==> config.mk <==
export PLATFORM = ihp-sg13g2
export DESIGN_NAME = afifo_rd_unpacker
export DESIGN_NICKNAME = d
export VERILOG_FILES = /design/src/rtl/afifo_pkg.sv /design/src/rtl/afifo_rd_unpacker.sv
export SDC_FILE = /design/constraint.sdc
export NUM_CORES = 1
export LEC_CHECK = 0
export BUFFER_PORTS_ARGS = -buffer_cell sg13g2_buf_2
export CAP_MARGIN = 5
export CORE_UTILIZATION = 56
export CTS_BUF_LIST = sg13g2_buf_16
export CTS_CLUSTER_DIAMETER = 80
export DETAILED_ROUTE_END_ITERATION = 16
export PLACE_DENSITY = 0.86
export REMOVE_ABC_BUFFERS = 1
export SKIP_CTS_REPAIR_TIMING = 1
export SLEW_MARGIN = 25
export SYNTH_ARGS = -nofsm -noshare
export SYNTH_HDL_FRONTEND = slang
export SYNTH_SLANG_ARGS = --single-unit
export TNS_END_PERCENT = 10
==> constraint.sdc <==
create_clock -name i_clk -period 2.4 [get_ports i_clk]
set_input_delay 0 -clock i_clk [delete_from_list [all_inputs] [get_ports i_clk]]
set_output_delay 0 -clock i_clk [all_outputs]
set_load 0.03 [all_outputs]
==> src/rtl/afifo_pkg.sv <==
// Shared types for the async FIFO read-side helpers.
package afifo_pkg;

  typedef enum logic {
    EMPTY = 1'b0,
    HOLD  = 1'b1
  } rd_state_e;

endpackage

==> src/rtl/afifo_rd_unpacker.sv <==
// Pops one wide word from a show-ahead FIFO and replays it as C_RATIO narrow
// beats, LSB slice first, with zero-bubble reload on the last beat.
module afifo_rd_unpacker
  import afifo_pkg::*;
#(
  parameter int C_WIDTH = 32,
  parameter int C_RATIO = 4
) (
  input  logic                         i_clk,
  input  logic                         i_rst_n,
  input  logic                         i_fifo_empty,
  input  logic [C_WIDTH-1:0]           i_fifo_data,
  output logic                         o_fifo_ren,
  output logic                         o_m_valid,
  input  logic                         i_m_ready,
  output logic [C_WIDTH/C_RATIO-1:0]   o_m_data,
  output logic                         o_m_last,
  output logic                         o_busy
);

  localparam int BEAT_W = C_WIDTH / C_RATIO;
  localparam int CNT_W  = (C_RATIO > 1) ? $clog2(C_RATIO) : 1;
  localparam logic [CNT_W-1:0] LAST_BEAT = CNT_W'(C_RATIO - 1);

  if ((C_RATIO < 1) || ((C_WIDTH % C_RATIO) != 0)) begin : g_ratio_check
    $fatal(1, "afifo_rd_unpacker: C_WIDTH must be a multiple of C_RATIO");
  end

  rd_state_e          state_q;
  logic [CNT_W-1:0]   beat_q;
  logic [C_WIDTH-1:0] hold_q;

  logic handshake;
  logic lastBeat;

  assign lastBeat   = (state_q == HOLD) && (beat_q == LAST_BEAT);
  assign handshake  = (state_q == HOLD) && i_m_ready;

  // Reset gates the pop so nothing leaves the FIFO before the first clean edge.
  assign o_fifo_ren = i_rst_n && !i_fifo_empty &&
                      ((state_q == EMPTY) || (handshake && lastBeat));

  assign o_m_valid  = (state_q == HOLD);
  assign o_m_last   = lastBeat;
  assign o_busy     = (state_q == HOLD);
  assign o_m_data   = hold_q[int'(beat_q) * BEAT_W +: BEAT_W];

  always_ff @(posedge i_clk or negedge i_rst_n) begin
    if (!i_rst_n) begin
      state_q <= EMPTY;
      beat_q  <= '0;
      hold_q  <= '0;
    end else if (o_fifo_ren) begin
      hold_q  <= i_fifo_data;
      beat_q  <= '0;
      state_q <= HOLD;
    end else if (handshake) begin
      if (lastBeat) begin
        state_q <= EMPTY;
        beat_q  <= '0;
      end else begin
        beat_q  <= beat_q + CNT_W'(1);
      end
    end
  end

endmodule
== Word-level counts from Yosys, hierarchy flattened ==
Cells that the tools add are included.

* Add/subtract/negate cells: 1
* Equality and inequality tests: 1
* Shifts and indexed selects: 1
* Multiplexer cells: 6
* Bitwise gates (word level): 1
* Reduce and logical (&&, ||, !) cells: 10

{| class="wikitable"
|+ Operator list
! kind !! count
|-
| $shiftx A32 B6 Y8 || 1
|-
| $mux W2 || 3
|-
| $logic_and A1 B1 Y1 || 5
|-
| $reduce_bool A2 Y1 || 2
|-
| $mux W1 || 3
|-
| $add A2 B1 Y2 const B || 1
|-
| $eq A2 B2 Y1 const B || 1
|-
| $reduce_and A2 Y1 || 1
|-
| $logic_not A1 Y1 || 1
|-
| $logic_or A1 B1 Y1 || 1
|-
| $not A1 Y1 || 1
|}

* Flip-flop bits (word level): 35
* Input bits: 36
* Output and inout port bits: 12

== Depth between registers and ports, before layout ==
* Depth in word-level cells: 7
* Depth in mapped cells: 4

== Least setup slack after synthesis ==
No wires, ideal clock.

* Path type: register -> register
* Start: reg state_q, in the netlist o_busy
* End: reg hold_q[10]
* Library setup time: 0.122 ns
* Arrival time: 0.853 ns
* Data required time: 2.278 ns
* Slack: 1.426 ns
* Stages on the path, launching flop included: 5
* Path buffers: 2
* Clock period less this slack: 0.974 ns
* Path through: dfrbpq_1 -> buf_2 -> a21oi_2 -> buf_8 -> mux2_1

* Cells in the longest elaborated chain, start to end: 4
* Elaborated cells between the ends (all ways): 6
* Classes of those cells: bitwise (1); reduce/logical (5)

{| class="wikitable"
|+ RTL lines
! item !! RTL line !! source
|-
| start, declared || afifo_rd_unpacker.sv:29 || <nowiki>rd_state_e state_q;</nowiki>
|-
| start signal, assigned || afifo_rd_unpacker.sv:50 || <nowiki>state_q <= EMPTY;</nowiki>
|-
| start signal, assigned || afifo_rd_unpacker.sv:56 || <nowiki>state_q <= HOLD;</nowiki>
|-
| start signal, assigned || afifo_rd_unpacker.sv:59 || <nowiki>state_q <= EMPTY;</nowiki>
|-
| $logic_and A1 B1 Y1 (on tied branches) || afifo_rd_unpacker.sv:37, afifo_rd_unpacker.sv:36 ||
|-
| $logic_and A1 B1 Y1 || afifo_rd_unpacker.sv:41 || <nowiki>((state_q == EMPTY) || (handshake && lastBeat));</nowiki>
|-
| $logic_or A1 B1 Y1 * || afifo_rd_unpacker.sv:41 ||
|-
| $logic_and A1 B1 Y1 * || afifo_rd_unpacker.sv:40 || <nowiki>assign o_fifo_ren = i_rst_n && !i_fifo_empty &&</nowiki>
|-
| named net o_fifo_ren || afifo_rd_unpacker.sv:13 || <nowiki>output logic o_fifo_ren,</nowiki>
|-
| end signal, assigned || afifo_rd_unpacker.sv:54 || <nowiki>hold_q <= i_fifo_data;</nowiki>
|-
| end, declared || afifo_rd_unpacker.sv:31 || <nowiki>logic [C_WIDTH-1:0] hold_q;</nowiki>
|}

The timed path passes the listed nets; every way through them passes the cells marked *.
A chain may end at the register's enable or synchronous reset.

== Final worst setup path ==
* Start: reg beat_q[0]
* End: reg hold_q[18]

* Cells in the longest elaborated chain, start to end: 5

{| class="wikitable"
|+ RTL lines
! item !! RTL line !! source
|-
| start, declared || afifo_rd_unpacker.sv:30 || <nowiki>logic [CNT_W-1:0] beat_q;</nowiki>
|-
| start signal, assigned || afifo_rd_unpacker.sv:62 || <nowiki>beat_q <= beat_q + CNT_W'(1);</nowiki>
|-
| $eq A2 B2 Y1 || afifo_rd_unpacker.sv:36 || <nowiki>assign lastBeat = (state_q == HOLD) && (beat_q == LAST_BEAT);</nowiki>
|-
| $logic_and A1 B1 Y1 || afifo_rd_unpacker.sv:36 ||
|-
| $logic_and A1 B1 Y1 || afifo_rd_unpacker.sv:41 ||
|-
| $logic_or A1 B1 Y1 || afifo_rd_unpacker.sv:41 ||
|-
| $logic_and A1 B1 Y1 || afifo_rd_unpacker.sv:40 ||
|}

No other way between the ends.

==> qor.csv <==
stage;metric;value;unit
timing;finalSetupViolCount;0;
power_and_ir_drop;power_density;760;mW/mm2
timing;period_share;51.5;%
placed_design;post-dp-hpwl;3.93;mm
timing;relSlewSlack;86.8;%
timing;setup_tns;0;ns
synth;syn_avg_cell_area;29.6;um2
drt;vias;1019;
placed_design;gp_congestion;0.548;
clock_network;clk_latency;0.16;ns
timing;max_freq;0.809;GHz
synth;synth-seq-cells;35;
timing;worst_slew_pin_slew;0.331;ns
drt;routedWlPerCell;32.4;um
drt;drt_wl_total;5.28;mm
timing;hold_violations;0;
layout;layout_common_cells;buf_2 (47), dfrbpq_1 (35), mux2_1 (34);
die;top_level_ports;48;
synth;synth_top_cell_area_share;59.8;%
critical_path;arrival;1.27;ns
timing;rsz0062_at_grt;false;
synth;yosys.area.top_type;dfrbpq_1;
placed_design;port_buffers;47;
clock_network;cts_root_buffer;buf_16;
global_routing;grt_pass1_vias;1175;
clock_network;numCtsBuffers;9;
drt;ant_nets;0;
die;start_util;59.3;%
synth;synthCells;97;
timing;drv_fanout;0;
critical_path;path_class;reg2reg;
global_routing;grt_first_pass_wirelength;7.93;mm
critical_path;crit_path_end_kind;flop;
critical_path;crit_required;2.44;ns
job;drv_cap;0;
hold_path;holdCritPathClass;in2reg;
drt;post_drt_via_cell_ratio;6.25;
clock_network;tritoncts;built;
drt;routed-wl-metal3;2.50;mm
timing;fin_skew;0.00285;ns
power_and_ir_drop;ir_worst_vdd;4100;uV
drt;first_iter_violations;62;
global_routing;overflow;0;
global_routing;grt_max_degree;9;
power_and_ir_drop;total_power;2820;uW
drt;metal2_length;2.76;mm
die;dieArea;0.0114;mm2
synth;synthTopCellsByArea;dfrbpq_1 (60%), mux2_1 (22%), mux4_1 (11%), buf_8 (2.5%), and2_1 (0.63%);
clock_network;clkTransAtPathRegs;0.02;ns
layout;final_nets;196;
critical_path;cp_max_fo;8;
power_and_ir_drop;p_leak;0.106;uW
outcome;outcome;finished, final reports clean;
die;taps;0;
die;die_x;107;um
drt;drcViolationCount;0;
clock_network;h-tree-depth;3;
layout;drive_gt1_share;35.0;%
global_routing;antenna_found_initial;0;
timing;slew_violations;0;
drt;drt_first_pass_iters;4;
timing;min_period;1.24;ns
die;core_area;0.00483;mm2
layout;final_common_cell;buf_2;
die;die_y;107;um
drt;metal4WireLength;18;um
layout;area_growth;29.5;%
clock_network;clock_sinks;35;
critical_path;start_kind;flop;
die;placementRows;18;
synth;yosys_warnings;1;
clock_network;cts.path.max_buffers;2;
global_routing;track_usage;6.84;%
synth;syn_area;0.00287;mm2
synth;yosysSeqAreaShare;59.8;%
synth;synthDistinctLibCells;15;
layout;diodes;0;
cells in the mapped netlist:
library cell,instances
inv_1,1
mux2_1,34
and2_1,2
buf_1,2
dfrbpq_1,35
buf_8,3
a21oi_2,1
nor2b_1,1
buf_2,2
o21ai_1,2
and3_1,1
a21o_1,1
mux4_1,8
nand2b_1,2
nand3_1,2
through the flow:
stage	cell area [um2]	utilization [%]	worst slack, ns	hold WS, ns	cells
global placement	3280	67.8	1.28	0.187	149
finish	3710	76.8	1.16	0.0300	163
global route	3710	76.8	1.08	0.0101	163
CTS	3710	76.8	1.16	0.0240	163
detailed placement	3280	67.8	1.20	0.189	149
floorplan	2760	-	0.737	0.0970	90
report_power, final:
group | internal (uW) | switching, uW
logic | 425 | 334
clock network | 550 | 207
registers | 1190 | 119
total | 2160 | 660
flip-flops by register name (all words and copies together) (netlist names):
register and cells:
beat_q 2, hold_q 32, o_busy 1
area by class of cell:
class	count	area [um2]
sequential	35	1710
fill	173	1120
multi-input combinational	54	1040
timing repair buffer	59	513
clock buffer	9	408
clock inverter	5	27.2
inverter	1	5.44
final timing paths:
path / slack, ns / from / cells past startpoint / endpoint
max: 1.16 / beat_q[0]$_DFFE_PN0P_ / 4 / hold_q[18]$_DFFE_PN0P_
min: 0.03 / i_fifo_data[3] / 2 / hold_q[3]$_DFFE_PN0P_
max reg2reg: 1.16 / beat_q[0]$_DFFE_PN0P_ / 4 / hold_q[18]$_DFFE_PN0P_
min reg2reg: 0.32 / hold_q[4]$_DFFE_PN0P_ / 1 / hold_q[4]$_DFFE_PN0P_
max in group asynchronous: 1.62 / i_rst_n / 4 / hold_q[17]$_DFFE_PN0P_
min in group asynchronous: 0.23 / i_rst_n / 2 / hold_q[19]$_DFFE_PN0P_
kinds of logic after synthesis:
kind of cell	count (synthesis)	synth area share, %
flops	35	59.8
mux	42	32.2
simple gates	8	2.66
buf+inv	8	3.80
compound gates	4	1.58
layer usage:
layer / global-route usage, % / up-vias / part of all wire (%)
Metal3: 11.1 / 10 / 47
Metal2: 16.9 / 487 / 52
Metal4: 0 / 0 / 0.34
Metal1: - / 522 / -
Metal5: 0 / - / 0
worst max-delay path, stage by stage (launching register included):
cell,delay [ns]
dfrbpq_1,0.28
nand3_1,0.17
a21oi_2,0.19
buf_1,0.25
mux2_1,0.21
Power figures use the tool's default switching activity.
